## src/rtl/bldcm_pkg.sv

```systemverilog
// Shared types, constants and the commutation table for the six-step BLDC drive.
package bldcm_pkg;

  typedef enum logic [1:0] {
    StIdle  = 2'd0,
    StRun   = 2'd1,
    StBrake = 2'd2
  } bldcm_state_e;

  localparam int unsigned NumPhases = 6;

  // Gate bit positions, order {Uh,Ul,Vh,Vl,Wh,Wl}.
  localparam int unsigned IdxUh = 5;
  localparam int unsigned IdxUl = 4;
  localparam int unsigned IdxVh = 3;
  localparam int unsigned IdxVl = 2;
  localparam int unsigned IdxWh = 1;
  localparam int unsigned IdxWl = 0;

  localparam logic [5:0] HighSideMask = 6'b101010;
  localparam logic [5:0] LowSideMask  = 6'b010101;

  // Switches closed in each phase: one high side (PWM-gated later) and one low side.
  function automatic logic [5:0] phase_switches(input logic [2:0] phase);
    logic [5:0] sw;
    sw = '0;
    case (phase)
      3'd0: begin sw[IdxUh] = 1'b1; sw[IdxVl] = 1'b1; end
      3'd1: begin sw[IdxUh] = 1'b1; sw[IdxWl] = 1'b1; end
      3'd2: begin sw[IdxVh] = 1'b1; sw[IdxWl] = 1'b1; end
      3'd3: begin sw[IdxVh] = 1'b1; sw[IdxUl] = 1'b1; end
      3'd4: begin sw[IdxWh] = 1'b1; sw[IdxUl] = 1'b1; end
      3'd5: begin sw[IdxWh] = 1'b1; sw[IdxVl] = 1'b1; end
      default: sw = '0;
    endcase
    return sw;
  endfunction

endpackage

```

## src/rtl/bldcm_deadtime.sv

```systemverilog
// Rising-edge delay for one gate request; falling edges pass straight through.
module bldcm_deadtime #(
  parameter int unsigned pDeadTime = 10
) (
  input  logic clk_i,
  input  logic rst_i,
  input  logic req_i,
  output logic dly_o
);

  localparam logic [7:0] DeadCnt = 8'(pDeadTime);

  logic [7:0] cnt_q, cnt_d;

  // Count request-high cycles, saturating at the dead time; any low clears it.
  always_comb begin
    cnt_d = cnt_q;
    if (!req_i) begin
      cnt_d = '0;
    end else if (cnt_q != DeadCnt) begin
      cnt_d = cnt_q + 8'd1;
    end
  end

  // Counter register.
  always_ff @(posedge clk_i or posedge rst_i) begin
    if (rst_i) cnt_q <= '0;
    else       cnt_q <= cnt_d;
  end

  assign dly_o = req_i && (cnt_q == DeadCnt);

endmodule

```

## src/rtl/bldcm_ramp_commutator.sv

```systemverilog
// Six-step BLDC engine: commutation timer with linear divider ramp, PWM,
// dead time and output polarity.
module bldcm_ramp_commutator
  import bldcm_pkg::*;
#(
  parameter int unsigned          pDivWidth   = 24,
  parameter int unsigned          pPwmWidth   = 16,
  parameter logic [pDivWidth-1:0] pStartDiv   = pDivWidth'(500000),
  parameter int unsigned          pDeadTime   = 10,
  parameter logic [5:0]           pInvertMask = 6'b000000
) (
  input  logic                 iClock,
  input  logic                 iReset,
  input  logic                 iEnable,
  input  logic [pDivWidth-1:0] iTargetDiv,
  input  logic                 iLoadTarget,
  input  logic [pDivWidth-1:0] iStepDiv,
  input  logic                 iDir,
  input  logic                 iBrake,
  input  logic [pPwmWidth-1:0] iPwmMaxCnt,
  input  logic [pPwmWidth-1:0] iPwmCmp,
  output logic [2:0]           oPhase,
  output logic [pDivWidth-1:0] oCurDiv,
  output logic                 oRampBusy,
  output logic                 oStopped,
  output logic                 oUh,
  output logic                 oUl,
  output logic                 oVh,
  output logic                 oVl,
  output logic                 oWh,
  output logic                 oWl
);

  localparam logic [pDivWidth-1:0] DivOne = pDivWidth'(1);
  localparam logic [pDivWidth-1:0] DivMin = pDivWidth'(2);
  localparam logic [2:0]           LastPh = 3'(NumPhases - 1);

  bldcm_state_e         state_q, state_d;
  logic [2:0]           phase_q, phase_d;
  logic [pDivWidth-1:0] cur_div_q, cur_div_d;
  logic [pDivWidth-1:0] target_q, target_d;
  logic [pDivWidth-1:0] timer_q, timer_d;
  logic                 dir_q, dir_d;
  logic [pPwmWidth-1:0] pwm_cnt_q, pwm_cnt_d, pwm_max_q, pwm_max_d, pwm_cmp_q, pwm_cmp_d;
  logic [5:0]           gate_q, gate_d;

  logic [pDivWidth-1:0] eff_target, div_used, div_step;
  logic [2:0]           phase_next;
  logic                 timer_tc, pwm_wrap, pwm_on;
  logic [5:0]           req_raw, req_dly;

  assign eff_target = (target_q == '0) ? pStartDiv : target_q;
  assign div_used   = (cur_div_q < DivMin) ? DivMin : cur_div_q;
  assign timer_tc   = (timer_q == div_used - DivOne);

  // Next divider: one step toward the effective target, clamped so it never overshoots.
  always_comb begin
    div_step = cur_div_q;
    if (cur_div_q > eff_target) begin
      div_step = (cur_div_q - eff_target <= iStepDiv) ? eff_target : cur_div_q - iStepDiv;
    end else if (cur_div_q < eff_target) begin
      div_step = (eff_target - cur_div_q <= iStepDiv) ? eff_target : cur_div_q + iStepDiv;
    end
  end

  // Next phase in the latched direction, wrapping mod 6.
  always_comb begin
    if (dir_q) phase_next = (phase_q == 3'd0) ? LastPh : phase_q - 3'd1;
    else       phase_next = (phase_q == LastPh) ? 3'd0 : phase_q + 3'd1;
  end

  // Control FSM: next state, timer, phase and divider.
  always_comb begin
    state_d   = state_q;
    phase_d   = phase_q;
    cur_div_d = cur_div_q;
    timer_d   = timer_q;
    dir_d     = dir_q;
    target_d  = iLoadTarget ? iTargetDiv : target_q;
    if (iBrake) begin
      state_d = StBrake;
      timer_d = '0;
    end else begin
      unique case (state_q)
        StIdle: begin
          if (iEnable && (target_q != '0)) begin
            state_d   = StRun;
            dir_d     = iDir;
            cur_div_d = pStartDiv;
            timer_d   = '0;
          end
        end
        StRun: begin
          if (!iEnable) begin
            state_d = StIdle;
            timer_d = '0;
          end else if (timer_tc) begin
            timer_d = '0;
            // Ramped stop: decelerated back to the start divider with no target.
            if ((target_q == '0) && (cur_div_q >= pStartDiv)) begin
              state_d = StIdle;
            end else begin
              phase_d   = phase_next;
              cur_div_d = div_step;
            end
          end else begin
            timer_d = timer_q + DivOne;
          end
        end
        StBrake: begin
          state_d   = StIdle;
          cur_div_d = pStartDiv;
        end
        default: state_d = StIdle;
      endcase
    end
  end

  assign pwm_wrap = (pwm_cnt_q >= pwm_max_q);
  assign pwm_on   = (pwm_cnt_q < pwm_cmp_q);

  // PWM counter; period and compare only take new values at wrap.
  always_comb begin
    pwm_cnt_d = pwm_cnt_q + 1'b1;
    pwm_max_d = pwm_max_q;
    pwm_cmp_d = pwm_cmp_q;
    if (pwm_wrap) begin
      pwm_cnt_d = '0;
      pwm_max_d = iPwmMaxCnt;
      pwm_cmp_d = iPwmCmp;
    end
  end

  // Raw gate requests before dead time.
  always_comb begin
    unique case (state_q)
      StRun:   req_raw = phase_switches(phase_q) & (LowSideMask | (pwm_on ? HighSideMask : '0));
      StBrake: req_raw = LowSideMask;
      default: req_raw = '0;
    endcase
  end

  for (genvar g = 0; g < 6; g++) begin : g_dt
    bldcm_deadtime #(
      .pDeadTime(pDeadTime)
    ) u_dt (
      .clk_i(iClock),
      .rst_i(iReset),
      .req_i(req_raw[g]),
      .dly_o(req_dly[g])
    );
  end

  assign gate_d = req_dly ^ pInvertMask;

  // State registers; gates reset straight to their inactive level.
  always_ff @(posedge iClock or posedge iReset) begin
    if (iReset) begin
      state_q   <= StIdle;
      phase_q   <= '0;
      cur_div_q <= pStartDiv;
      target_q  <= '0;
      timer_q   <= '0;
      dir_q     <= 1'b0;
      pwm_cnt_q <= '0;
      pwm_max_q <= '0;
      pwm_cmp_q <= '0;
      gate_q    <= pInvertMask;
    end else begin
      state_q   <= state_d;
      phase_q   <= phase_d;
      cur_div_q <= cur_div_d;
      target_q  <= target_d;
      timer_q   <= timer_d;
      dir_q     <= dir_d;
      pwm_cnt_q <= pwm_cnt_d;
      pwm_max_q <= pwm_max_d;
      pwm_cmp_q <= pwm_cmp_d;
      gate_q    <= gate_d;
    end
  end

  assign oPhase    = phase_q;
  assign oCurDiv   = cur_div_q;
  assign oRampBusy = (state_q == StRun) && (cur_div_q != target_q);
  assign oStopped  = (state_q == StIdle);
  assign oUh       = gate_q[IdxUh];
  assign oUl       = gate_q[IdxUl];
  assign oVh       = gate_q[IdxVh];
  assign oVl       = gate_q[IdxVl];
  assign oWh       = gate_q[IdxWh];
  assign oWl       = gate_q[IdxWl];

endmodule

```

## config.mk

```make
export PLATFORM = ihp-sg13g2
export DESIGN_NAME = bldcm_ramp_commutator
export DESIGN_NICKNAME = d
export VERILOG_FILES = /design/src/rtl/bldcm_pkg.sv /design/src/rtl/bldcm_deadtime.sv /design/src/rtl/bldcm_ramp_commutator.sv
export SDC_FILE = /design/constraint.sdc
export NUM_CORES = 1
export LEC_CHECK = 0
export BUFFER_PORTS_ARGS = -buffer_cell sg13g2_buf_4
export CAP_MARGIN = 30
export CELL_PAD_IN_SITES_DETAIL_PLACEMENT = 1
export CELL_PAD_IN_SITES_GLOBAL_PLACEMENT = 1
export CORE_MARGIN = 20
export CORE_UTILIZATION = 48
export DETAILED_ROUTE_END_ITERATION = 10
export PLACE_DENSITY_LB_ADDON = 0.12
export SYNTH_ARGS = -nofsm -noshare
export SYNTH_HDL_FRONTEND = slang
export SYNTH_SLANG_ARGS = --single-unit
```

## constraint.sdc

```tcl
create_clock -name iClock -period 5 [get_ports iClock]
set_input_delay 1 -clock iClock [delete_from_list [all_inputs] [get_ports iClock]]
set_output_delay 1 -clock iClock [all_outputs]
set_load 0.03 [all_outputs]
```

# == Yosys cells after proc, flatten, opt, wreduce, memory -nomap -nowiden ==
# Index checks and enable logic that the tools add are counted.
# word_totals
ff_bits,180
input_bits,86
output_inout_bits,35
word_cells,155
# op_classes
addsub,15
magnitude_cmp,8
n_eq_ne,35
muxes,52
bitwise_logic,3
reduce_logical,26
# ops
cell,count
$mux W24,14
$mux W8,12
$pmux W24 S3,1
$sub A24 B24 Y24,3
$add A8 B1 Y8 const B,6
$eq A8 B4 Y1 const B,6
$le A24 B24 Y1,2
$ne A8 B4 Y1 const B,6
$pmux W24 S2,1
$add A24 B1 Y24 const B,1
$add A24 B24 Y24,1
$eq A24 B24 Y1,1
$ge A24 B19 Y1 const B,1
$gt A24 B24 Y1,1
$logic_not A24 Y1,1
$lt A24 B2 Y1 const B,1
$lt A24 B24 Y1,1
$ne A24 B24 Y1,1
$reduce_bool A24 Y1,1
$sub A24 B1 Y24 const B,1
$add A16 B1 Y16 const B,1
$ge A16 B16 Y1,1
$lt A16 B16 Y1,1
$mux W16,1
other kinds (29),73

# == Longest topological paths before layout ==
# Gate-level depths: netlist of the first run.
# logic_depth
ltp_word,11
ltp_mapped,27
mapped_depth_nobuf,18

# == By module ==
# From an unflattened synthesis of the first run, not the netlist that was laid out.
# unflattened
hier_cells,2389
hier_area_um2,30983.0
# by_module_without_submodules
mod,instances,cells_each,area_per_inst_um2,seq_area_each_um2
bldcm_ramp_commutator,1,2147,26746.3,6466.5
bldcm_deadtime (g_dt[1].u_dt ...),5,41,709.4,391.9
bldcm_deadtime (g_dt[0].u_dt),1,37,689.5,391.9

# == Least setup slack after synthesis of the first run ==
# Ideal clock, no wire load.
# synth_path
path_kind,input -> register
startpoint,in iStepDiv[1]
endpoint,reg cur_div_q[22] (netlist: oCurDiv[22])
setup_time_ps,118
t_arrival_ps,3531
required_ps,4882
path_slack_ps,1351
stages,23
path_buffers,5
path_cell_list,buf_4 > nand4_1 > and4_1 > buf_1 > a22oi_1 > or4_1 > a221oi_1 > o21ai_1 > a22oi_1 > buf_2 > nor4_1 > nor4_1 > nand3_1 > buf_2 > nand4_1 > nand4_1 > buf_4 > a221oi_1 > nor3_1 > o21ai_1 > xnor2_1 > nand4_1 > and4_1
# synth_between
elab_chain_cells,8
elab_cells_between_ends,12
cone_classes,add/sub (2); order compare (2); mux (8)
# synth_lines
element,line_no,text
start: declaration,bldcm_ramp_commutator.sv:17,"input logic [pDivWidth-1:0] iStepDiv,"
$add A24 B24 Y24 / $le A24 B24 Y1 (equally long branches),bldcm_ramp_commutator.sv:62,div_step = (eff_target - cur_div_q <= iStepDiv) ? eff_target : cur_div_q + iStepDiv;
$mux W24,bldcm_ramp_commutator.sv:62,
$mux W24,bldcm_ramp_commutator.sv:61,end else if (cur_div_q < eff_target) begin
$mux W24 *,bldcm_ramp_commutator.sv:59,if (cur_div_q > eff_target) begin
$mux W24 *,bldcm_ramp_commutator.sv:100,if ((target_q == '0) && (cur_div_q >= pStartDiv)) begin
$mux W24 *,bldcm_ramp_commutator.sv:97,end else if (timer_tc) begin
$mux W24 *,bldcm_ramp_commutator.sv:94,if (!iEnable) begin
$pmux W24 S3 *,bldcm_ramp_commutator.sv:84,unique case (state_q)
end signal: assignment,bldcm_ramp_commutator.sv:161,cur_div_q <= pStartDiv;
end signal: assignment,bldcm_ramp_commutator.sv:172,cur_div_q <= cur_div_d;
end: declaration,bldcm_ramp_commutator.sv:40,"logic [pDivWidth-1:0] cur_div_q, cur_div_d;"
# Every way passes the cells marked *; elsewhere a longest branch is shown, timed or not. The select of a mux whose other input is x is not followed.
# A chain may end at the register's enable or synchronous reset.

# == Worst setup path after layout of the first run ==
# layout_path
startpoint,reg target_q[12]
endpoint,reg cur_div_q[20] (netlist: oCurDiv[20])
# layout_between
elab_chain_cells,11
elab_cells_between_ends,23
cone_classes,add/sub (2); order compare (4); eq/ne (3); mux (9); reduce/logical (5)
# layout_lines
element,line_no,text
start: declaration,bldcm_ramp_commutator.sv:41,"logic [pDivWidth-1:0] target_q, target_d;"
start signal: assignment,bldcm_ramp_commutator.sv:173,target_q <= target_d;
$logic_not A24 Y1,"bldcm_ramp_commutator.sv:52, bldcm_ramp_commutator.sv:100",
$mux W24,bldcm_ramp_commutator.sv:52,assign eff_target = (target_q == '0) ? pStartDiv : target_q;
$sub A24 B24 Y24,bldcm_ramp_commutator.sv:62,
$le A24 B24 Y1,bldcm_ramp_commutator.sv:62,
$mux W24,bldcm_ramp_commutator.sv:62,
$mux W24,bldcm_ramp_commutator.sv:61,
$mux W24,bldcm_ramp_commutator.sv:59,
$mux W24,bldcm_ramp_commutator.sv:100,
$mux W24,bldcm_ramp_commutator.sv:97,
$mux W24,bldcm_ramp_commutator.sv:94,
$pmux W24 S3,bldcm_ramp_commutator.sv:84,
# Several ways; a longest one is shown, not always the timed one. The select of a mux whose other input is x is not followed.

==> results of run 1 <==
[metal layers]
metal / vias up / track usage / wire length [um]
Metal1: 8318 / - / -
Metal2: 8086 / 0.300 / 41000
Metal3: 472 / 0.196 / 35800
Metal4: 2 / 0.00228 / 3220
Metal5: - / 0 / 7
[state kept, by name, summed over array words and instances (netlist names)]
signal / cells
pwm_max_q: 16
oCurDiv: 24
gate_q: 6
dir_q: 1
timer_q: 24
pwm_cmp_q: 16
g_dt.u_dt.cnt_q: 48
oPhase: 3
pwm_cnt_q: 16
target_q: 24
state_q: 2
[worst max-delay path by stage]
stage	slack [ns]	endpoint	from
detailed placement	0.51	oCurDiv[22]$_DFFE_PP0P_	iStepDiv[2]
CTS	0.56	oCurDiv[1]$_DFFE_PP0P_	target_q[12]$_DFFE_PP0P_
floorplan	0.74	dir_q$_DFFE_PP0P_	iReset
global route	0.12	oCurDiv[1]$_DFFE_PP0P_	target_q[12]$_DFFE_PP0P_
global placement	0.72	oCurDiv[22]$_DFFE_PP0P_	iStepDiv[2]
finish	0.45	oCurDiv[20]$_DFFE_PP0P_	target_q[12]$_DFFE_PP0P_
[worst max-delay path: stages (launching register included)]
cell	delay (ns)
sg13g2_dfrbpq_1	0.27
sg13g2_nor4_1	0.30
sg13g2_nand4_1	0.46
sg13g2_o21ai_1	0.41
sg13g2_xnor2_1	0.34
sg13g2_nand2_1	0.12
sg13g2_a221oi_1	0.27
sg13g2_a21o_2	0.23
sg13g2_o21ai_1	0.12
sg13g2_and2_1	0.15
sg13g2_nor4_1	0.15
sg13g2_a221oi_1	0.10
sg13g2_nor4_2	0.24
sg13g2_a221oi_1	0.14
sg13g2_a221oi_1	0.26
sg13g2_buf_1	0.27
sg13g2_buf_1	0.22
sg13g2_nor3_1	0.08
sg13g2_nor3_2	0.11
sg13g2_a21oi_1	0.09
sg13g2_o21ai_1	0.09
[cells by family after synthesis]
kind of cell	share of synthesized area
multiplexers	0.0240
flip-flops	0.291
XOR/XNOR	0.104
AND/OR/NAND/NOR	0.296
AO/OA/AOI/OAI	0.174
buffers and inverters	0.110
[cell usage in the layout (no fill, tap or decap), types with 2 or more instances in the layout]
cell / instances
sg13g2_or4_1: 13
sg13g2_and2_1: 50
sg13g2_nor4_1: 39
sg13g2_and3_1: 9
sg13g2_buf_16: 16
sg13g2_nand3b_1: 17
sg13g2_inv_1: 135
sg13g2_nor3_2: 2
sg13g2_inv_2: 2
sg13g2_nor3_1: 64
sg13g2_or2_1: 34
sg13g2_nand2b_1: 66
sg13g2_or3_1: 7
sg13g2_mux2_1: 40
sg13g2_nand2_1: 235
sg13g2_a21oi_2: 5
sg13g2_dfrbpq_1: 180
sg13g2_nand3_1: 88
sg13g2_xor2_1: 73
sg13g2_nand4_1: 51
sg13g2_xnor2_1: 144
sg13g2_buf_4: 120
sg13g2_a21oi_1: 110
sg13g2_o21ai_1: 223
sg13g2_nor4_2: 4
sg13g2_nor2b_1: 43
sg13g2_nor2_1: 280
sg13g2_a221oi_1: 69
sg13g2_and4_1: 21
sg13g2_a22oi_1: 56
sg13g2_buf_2: 5
sg13g2_a21o_1: 44
sg13g2_buf_8: 34
sg13g2_buf_1: 165
sg13g2_nand2_2: 3
[per-stage QoR]
step	setup slack [ns]	total power (W)	util	cell area [um2]	hold WS [ns]
after floorplan	0.735	0.00291	-	30300	0.289
after global placement	0.717	0.00314	0.497	30600	0.303
after detailed placement	0.509	0.00317	0.497	30600	0.312
after CTS	0.558	0.00463	0.523	32200	0.321
after global routing	0.122	0.00481	0.523	32200	0.334
final	0.453	0.00464	0.523	32200	0.318
[area by class of cell]
cell class | count | area, um2 | area share
clock inverter | 12 | 65.3 | 0.00203
inverter | 125 | 684 | 0.0213
multi-input combinational | 1794 | 18100 | 0.563
timing repair buffer | 291 | 3010 | 0.0935
sequential | 180 | 8820 | 0.274
clock buffer | 49 | 1500 | 0.0467
[power groups by stage]
stage	Sequential, W	Combinational (W)	Clock, W
2_1_floorplan	0.00202	0.000890	0
3_3_place_gp	0.00203	0.00112	0
3_5_place_dp	0.00203	0.00114	0
4_1_cts	0.00201	0.00115	0.00146
5_1_grt	0.00202	0.00127	0.00152
6_report	0.00201	0.00117	0.00145
==> results.toml, run 1 <==
[worst_setup_path]
r2r_slack_ns = 0.45
worstSetupEndpointType = "flip-flop"
regToRegEndpoint = "oCurDiv[20]$_DFFE_PP0P_"
start_kind = "flip-flop"
rr_worst_depth = 20
worst_ep_arrival_time_ns = 4.80
reg2reg_from = "target_q[12]$_DFFE_PP0P_"
timing.setup.critical_path_class = "reg -> reg"
cp_data_required_time_ns = 5.25
critical_path.max_fanout = 8

[synthesis]
yosys_register_bits = 180
yosysUniqueCellTypes = 38
synth_warnings = 1
synth-seq-area-share = 0.291
syn_nets = 2478
post-synth-top-area-cell = "sg13g2_dfrbpq_1"
post_synthesis_average_cell_area_um2 = 12.6
synth_commonest_cells = "sg13g2_nor2_1 (280), sg13g2_nand2_1 (235), sg13g2_o21ai_1 (223)"
synth_top_cell_area_share = 0.291
synth_area_um2 = 30300
synth_ff_type = "sg13g2_dfrbpq_1"
yosys.cell_count.top_type = "sg13g2_nor2_1"
post_synth_inst_count = 2392
biggest_area_contributors_in_the_synthesized_netlist = "sg13g2_dfrbpq_1 (29%), sg13g2_xnor2_1 (6.9%), sg13g2_nor2_1 (6.7%)"

[sta]
report.final.hold_viol_count = 0
timing.setup.tns_ns = 0
timing_max_transition_violations_final = 0
max_fanout_violation_count = 1
clock_skew_ns = 0.00656
final_report_setup_violation_count = 0
worstMarginPinSlew_ns = 0.490
min_period_over_period = 0.909
setup_repair_after_global_routing_missed_its_margin = "no"
fmax_mhz = 220
finalWorstPathRequiredPeriod_ns = 4.55
max_slew_margin = 0.804

[floorplan]
die_w_um = 291
die_area_um2 = 84700
dieHeight_um = 291
initial_utilization = 0.491
core_region_area_um2 = 61600
number_of_well_taps = 0
ios = 121
row_count = 65

[pwr]
p_leak_nw = 1740
intPower_w = 0.00336
comb_power_share = 0.253
netSwitchingFraction = 0.276
sequentialPowerShare = 0.434
power.density_cell_area_nw_per_um2 = 144
power_frac_clock = 0.313
peakVddDrop_v = 0.00375
total_switching_power_w = 0.00128

[grt]
grt_pass1_wl_um = 122000
globalRoute.totalOverflow = 0
initial_antenna_violation_count = 0
first_global_vias = 17200
grt_use_total = 0.122
grt_max_degree = 17

[detailed_routing]
drcViolationCount = 0
postRouteAntennaNets = 0
routed-via-count = 16900
drt_pass1_iterations = 5
vias_per_cell = 6.89
first_iteration_detailed_routing_drc_count = 1002
detail_route.wirelength_um = 80000
wl_per_cell_um = 32.7

[cells_and_area]
fin_cells = 2451
area_added_between_synthesis_and_finish_pct = 6.37
nFillCells = 4493
insertedDiodeCount = 0
fin_nets = 2527
drive_above_1_share = 0.0796

[cts]
tritoncts_num_sinks = 180
ctsRootBufferMaster = "sg13g2_buf_8"
cts_tree = "done"
clock_latency_ns = 0.38
cts-root-to-sink-buffers = 3
cts-resized-gates = 0
htree_levels = 5
post-cts-setup-buffers = 0
cts_made_buffers = 49
clock_transition_at_the_registers_of_the_reported_paths_ns = 0.03
cts_hold_repair.buffers = 0

[worst_hold_path]
hp-start = "pwm_max_q[12]$_DFFE_PP0P_"
hold-path-endpoint = "pwm_max_q[12]$_DFFE_PP0P_"
worstHoldPathCells = 2
hold_removal_path_class = "reg -> reg"

[placed_design]
place_congestion = 0.523
dp_hpwl_um = 65100
post-place-cells = 2390
port_buffers = 120

[run_status]
outcome = "finished, violations left"
failing_checks = "max-fanout violations"

[run]
timing.max_cap.violations = 0
Note: power is estimated with default switching activity, not from simulation.
==> run 2, diff against run 1 <==
CORE_ASPECT_RATIO = 1.4   (was not set)
==> run 2 against run 1 <==
Compared with the run above:
- the flow still finishes with violations (max-fanout violations)
- register-to-register slack lost 0.08 ns
- largest power group unchanged
- die area is 0.34% higher
- non-clock buffer count fell by 7
==> results.toml, run 2 (synthesis results as in run 1) <==
[sta]
final_report_setup_violation_count = 0
max_fanout_violation_count = 1
report.final.hold_viol_count = 0
min_period_over_period = 0.925
clock_skew_ns = 0.0114
max_slew_margin = 0.784
timing_max_transition_violations_final = 0
finalWorstPathRequiredPeriod_ns = 4.62
setup_repair_after_global_routing_missed_its_margin = "no"
fmax_mhz = 216
layout_setup_ws_ns = 0.376
timing.setup.tns_ns = 0
worstMarginPinSlew_ns = 0.541

[pwr]
p_leak_nw = 1730
peakVddDrop_v = 0.00937
power.density_cell_area_nw_per_um2 = 158

[worst_setup_path]
start_kind = "flip-flop"
top_cell_family_by_delay_on_the_critical_path = "compound AO/OA/AOI/OAI gates"
critical_path.max_fanout = 8
timing.critical_path.depth = 20
critPathBufInv = 3
critical_path_most_common_cell = "sg13g2_a221oi_1"
r2r_slack_ns = 0.38
rr_worst_depth = 20
cp_data_required_time_ns = 5.15
crit_slowest_cell = "sg13g2_nor4_1"
timing.setup.critical_path_class = "reg -> reg"
critical_path.max_stage_delay_ns = 0.48
worstSetupEndpointType = "flip-flop"
worstPathCellList = "nor4_1, nand4_1, o21ai_1, buf_1, xnor2_1, nand2_1, a221oi_1, a21o_2, o21ai_1, and2_1, xor2_1, a221oi_1, nor4_2, a221oi_1, a221oi_1, buf_1, buf_1, a221oi_1, o21ai_1, o21ai_1"
worst_ep_arrival_time_ns = 4.78

[cts]
cts-root-to-sink-buffers = 3
tritoncts_num_sinks = 180
cts_made_buffers = 49
htree_levels = 5
ctsRootBufferMaster = "sg13g2_buf_16"
cts-resized-gates = 0
clock_transition_at_the_registers_of_the_reported_paths_ns = 0.02
clock_latency_ns = 0.29
post-cts-setup-buffers = 0
cts_hold_repair.buffers = 0
cts_tree = "done"

[detailed_routing]
drcViolationCount = 0
first_iteration_detailed_routing_drc_count = 1369
detail_route.wirelength_um = 83100
wl_per_cell_um = 34.0
routed-via-count = 17200
drt_pass1_iterations = 5
vias_per_cell = 7.05
postRouteAntennaNets = 0

[floorplan]
row_count = 77
die_w_um = 252
number_of_well_taps = 0
initial_utilization = 0.491
core_region_area_um2 = 61600
dieHeight_um = 337
die_area_um2 = 85000
ios = 121

[cells_and_area]
regMostFlops = "g_dt.u_dt.cnt_q"
final_common_cell = "sg13g2_nor2_1"
fin_nets = 2520
final_cell_mix = "sg13g2_nor2_1 (280), sg13g2_nand2_1 (235), sg13g2_o21ai_1 (223)"
insertedDiodeCount = 0
drive_above_1_share = 0.0777
largest_register_ffs = 48
area_added_between_synthesis_and_finish_pct = 8.50

[placed_design]
place_congestion = 0.591
pre_cts_slack_ns = 0.345
dp_hpwl_um = 67900
port_buffers = 120

[run]
timing.max_cap.violations = 0

[worst_hold_path]
hold_removal_path_class = "reg -> reg"
worstHoldPathCells = 2

[grt]
grt_use_total = 0.126
globalRoute.totalOverflow = 0
first_global_vias = 17000
grt_pass1_wl_um = 125000
grt_max_degree = 17
initial_antenna_violation_count = 0

[run_status]
failing_checks = "max-fanout violations"
outcome = "finished, violations left"
==> run 2: final cells by class <==
cell class,instances,area [um2]
Clock buffer,49,2220
Clock inverter,12,65.3
Fill cell,4411,28800
Inverter,125,684
Multi-Input combinational cell,1794,18100
Sequential cell,180,8820
Timing Repair Buffer,284,2930
==> run 2: path summary, 6_finish.rpt <==
kind,from,to
worst min register to register,pwm_cmp_q[6]$_DFFE_PP0P_,pwm_cmp_q[6]$_DFFE_PP0P_
worst min-delay path,pwm_cmp_q[6]$_DFFE_PP0P_,pwm_cmp_q[6]$_DFFE_PP0P_
max in group asynchronous,iReset,target_q[8]$_DFFE_PP0P_
worst max register to register,target_q[17]$_DFFE_PP0P_,oCurDiv[14]$_DFFE_PP0P_
min in group asynchronous,iReset,oPhase[0]$_DFFE_PP0P_
worst max-delay path,target_q[17]$_DFFE_PP0P_,oCurDiv[14]$_DFFE_PP0P_
==> run 2: through the flow <==
step,power [W],utilization,hold slack [ns],instances,cell area (um2)
final,0.00518,0.533,0.320,2444,32800
after detailed placement,0.00316,0.496,0.315,2383,30500
after floorplan,0.00291,-,0.289,2392,30300
after global routing,0.00536,0.533,0.335,2444,32800
after CTS,0.00517,0.533,0.322,2444,32800
after global placement,0.00313,0.496,0.306,2383,30500
==> run 2: report_power, final <==
part	internal [W]	total, W	switching, W
clock network	0.00143	0.00200	0.000576
registers	0.00197	0.00202	0.0000456
logic	0.000418	0.00115	0.000734
==> run 2: worst reg2reg max path: stages (launching register included) <==
cell             delay (ns)
sg13g2_dfrbpq_1        0.25
sg13g2_nor4_1          0.48
sg13g2_nand4_1         0.40
sg13g2_o21ai_1         0.22
sg13g2_buf_1           0.19
sg13g2_xnor2_1         0.37
sg13g2_nand2_1         0.14
sg13g2_a221oi_1        0.23
sg13g2_a21o_2          0.21
sg13g2_o21ai_1         0.12
sg13g2_and2_1          0.15
sg13g2_xor2_1          0.11
sg13g2_a221oi_1        0.22
sg13g2_nor4_2          0.11
sg13g2_a221oi_1        0.16
sg13g2_a221oi_1        0.15
sg13g2_buf_1           0.21
sg13g2_buf_1           0.16
sg13g2_a221oi_1        0.34
sg13g2_o21ai_1         0.14
sg13g2_o21ai_1         0.11
==> run 2: layer usage <==
metal / vias up / GRT usage / wire, um
Metal2: 8256 / 0.346 / 44900
Metal1: 8298 / - / -
Metal3: 680 / 0.169 / 31700
Metal4: 6 / 0.0143 / 6470
Metal5: - / 0.0000402 / 12
==> run 3, diff against run 2 <==
CORE_ASPECT_RATIO = 0.75   (was 1.4)
CORE_UTILIZATION = 49   (was 48)
SYNTH_HIERARCHICAL = 1   (was not set)
==> run 3 against run 2 <==
Compared with the run above:
- critical path type unchanged
- non-clock buffer count fell by 3
- area after synthesis rose by 2.4%
- utilization rose by 1.4 points
- global-route usage increased by 0.67 points
- combinational power down 3%
- worst hold slack lost 0.0061 ns
- clock skew shrank 0.0020 ns
- the flow still finishes with violations (max-fanout violations)
- sequential share of layout area fell by 0.60 points
- critical path depth up 2
- die area increased by 0.19%
- routed wire length rose by 5.6%
- clock power is essentially flat
==> results.toml, run 3 <==
[synthesis]
syn_nets = 2475
post_synthesis_average_cell_area_um2 = 13.0
post-synth-top-area-cell = "sg13g2_dfrbpq_1"
synth_warnings = 9
synth_comb_area_leader = "simple AND/OR/NAND/NOR gates"
synthSimpleGateAreaFrac = 0.294
synth_compound_area_frac = 0.175
synth-seq-area-share = 0.285
post_synth_inst_count = 2389
synth_ff_type = "sg13g2_dfrbpq_1"
synth_commonest_cells = "sg13g2_nor2_1 (243), sg13g2_o21ai_1 (207), sg13g2_nand2_1 (202)"
muxShareOfSynthArea = 0.0363
yosys.cell_count.top_type = "sg13g2_nor2_1"
post_synth_xor_area_fraction = 0.102
yosys_register_bits = 180
synth_top_cell_area_share = 0.285
synth_area_um2 = 31000
biggest_area_contributors_in_the_synthesized_netlist = "sg13g2_dfrbpq_1 (28%), sg13g2_xnor2_1 (6.8%), sg13g2_o21ai_1 (6.1%)"
yosysUniqueCellTypes = 38

[pwr]
total_switching_power_w = 0.00135
netSwitchingFraction = 0.261
power.density_cell_area_nw_per_um2 = 153
design_power_total_w = 0.00515
peakVddDrop_v = 0.00543
power_frac_clock = 0.389
intPower_w = 0.00380
comb_power_share = 0.215
sequentialPowerShare = 0.396
p_leak_nw = 1670

[cells_and_area]
final_common_cell = "sg13g2_nor2_1"
final_cell_mix = "sg13g2_nor2_1 (243), sg13g2_o21ai_1 (207), sg13g2_nand2_1 (202)"
insertedDiodeCount = 0
regMostFlops = "g_dt.u_dt/cnt_q"
largest_register_ffs = 48
area_added_between_synthesis_and_finish_pct = 8.35
fin_cells = 2467
nFillCells = 4363
fin_nets = 2543
drive_above_1_share = 0.0819

[grt]
grt_use_total = 0.133
grt_max_degree = 17
grt_pass1_wl_um = 132000
initial_antenna_violation_count = 0
globalRoute.totalOverflow = 0
first_global_vias = 18100

[placed_design]
post-place-cells = 2403
dp_hpwl_um = 71500
place_congestion = 0.615
port_buffers = 120

[floorplan]
die_area_um2 = 85200
core_region_area_um2 = 61400
die_w_um = 330
row_count = 56
number_of_well_taps = 0
dieHeight_um = 258
initial_utilization = 0.505
ios = 121

[cts]
cts_tree = "done"
cts_made_buffers = 49
cts-root-to-sink-buffers = 3
htree_levels = 5
clock_latency_ns = 0.30
ctsRootBufferMaster = "sg13g2_buf_16"
clock_transition_at_the_registers_of_the_reported_paths_ns = 0.02
tritoncts_num_sinks = 180

[sta]
report.final.hold_viol_count = 0
max_fanout_violation_count = 1
fmax_mhz = 212
max_slew_margin = 0.740
clock_skew_ns = 0.00941
timing.setup.tns_ns = 0
worstMarginPinSlew_ns = 0.652
finalWorstPathRequiredPeriod_ns = 4.71
setup_repair_after_global_routing_missed_its_margin = "no"
min_period_over_period = 0.942
final_report_setup_violation_count = 0
timing_max_transition_violations_final = 0

[worst_setup_path]
critical_path.max_stage_delay_ns = 0.43
worstPathCellList = "nor4_2, and4_1, buf_1, buf_1, a22oi_1, and4_1, and2_1, a221oi_1, buf_1, mux2_1, nor3_1, nand4_1, nor4_1, a221oi_1, o21ai_1, a21oi_1, nor2_2, buf_1, buf_1, nor2_1, a221oi_1, nor2_1"
worstSetupEndpointType = "flip-flop"
start_kind = "flip-flop"
worst_ep_arrival_time_ns = 4.89
timing.setup.critical_path_class = "reg -> reg"
cp_data_required_time_ns = 5.17
cp-startpoint = "target_q[20]$_DFFE_PP0P_"
critical_path_most_common_cell = "sg13g2_buf_1"
reg2reg_from = "target_q[20]$_DFFE_PP0P_"
rr_worst_depth = 22
critical_path.max_fanout = 8
crit_slowest_cell = "sg13g2_a221oi_1"

[detailed_routing]
drcViolationCount = 0
dr_wl_metal3_um = 43600
drt_pass1_iterations = 5
route.metal4.wl_um = 2870
routed-via-count = 17500
detail_route.wirelength_um = 87800
postRouteAntennaNets = 0
vias_per_cell = 7.07
metal2_wire_length_um = 40700
first_iteration_detailed_routing_drc_count = 1132
wl_per_cell_um = 35.6

[run_status]
failing_checks = "max-fanout violations"
outcome = "finished, violations left"

[worst_hold_path]
hold_removal_path_class = "reg -> reg"
worstHoldPathCells = 1
hp-start = "pwm_cmp_q[5]$_DFFE_PP0P_"

[run]
timing.max_cap.violations = 0
## run 3: routing by layer
metal	GRT usage	share of wire	vias up
Metal1	-	-	8440
Metal2	0.291	0.46	8485
Metal3	0.239	0.50	512
Metal4	0.00237	0.033	16
Metal5	0.00339	0.0070	-
## run 3: cells by family (layout without fill, tap and decap cells)
logic type | count (synthesis) | after routing
buffers and inverters | 395 | 473
and+or+nand+nor | 1015 | 1015
xor gates and xnor gates | 218 | 218
DFF | 180 | 180
AOI/OAI and AO/OA | 519 | 519
muxes | 62 | 62
## run 3: final timing paths
path                                                      to  slack [ns]
hold / removal                      pwm_cmp_q[5]$_DFFE_PP0P_        0.31
hold reg to reg                     pwm_cmp_q[5]$_DFFE_PP0P_        0.31
min in group asynchronous  g_dt[1].u_dt/cnt_q[7]$_DFFE_PP0P_        1.13
setup / recovery                     oCurDiv[21]$_DFFE_PP0P_        0.29
max in group asynchronous            target_q[9]$_DFFE_PP0P_        2.80
setup reg to reg                     oCurDiv[21]$_DFFE_PP0P_        0.29
## run 3: cell type report
cell class / instances / area (um2) / area share
Multi-Input combinational cell: 1814 / 18800 / 0.561
Sequential cell: 180 / 8820 / 0.263
Timing Repair Buffer: 281 / 2910 / 0.0868
Clock buffer: 49 / 2220 / 0.0662
Inverter: 131 / 719 / 0.0214
Clock inverter: 12 / 65.3 / 0.00195
## run 3: critical path: cells and delay by family (launching register included)
family | cells | cell delay [ns]
flip-flops | 1 | 0.28
buffers and inverters | 5 | 0.97
multiplexers | 1 | 0.24
AO/OA/AOI/OAI | 6 | 1.25
AND/OR/NAND/NOR | 10 | 1.88
## run 3: stage by stage
stage                     cell area [um2]  worst slack (ns)  hold slack (ns)  utilization
after detailed placement            31300             0.389            0.293        0.509
after CTS                           33500             0.338            0.303        0.547
after global placement              31300             0.535            0.287        0.509
after global routing                33600             0.135            0.318        0.547
after floorplan                     31000              1.54            0.275            -
final                               33600             0.288            0.313        0.547
## run 3: repair_timing
item | in CTS | in global routing
hold buffers | 0 | 0
setup buffers | 0 | 3
resized for setup | 0 | 0
hold endpoints to repair | 0 | 0
endpoints found under the setup margin | 0 | 4
## run 3: power by group through the flow
stage                     sequential, W  clock, W  combinational, W
after floorplan                 0.00203         0          0.000804
after global placement          0.00205         0           0.00104
after detailed placement        0.00205         0           0.00106
after CTS                       0.00203   0.00202           0.00107
after global routing            0.00204   0.00208           0.00119
final                           0.00204   0.00200           0.00111
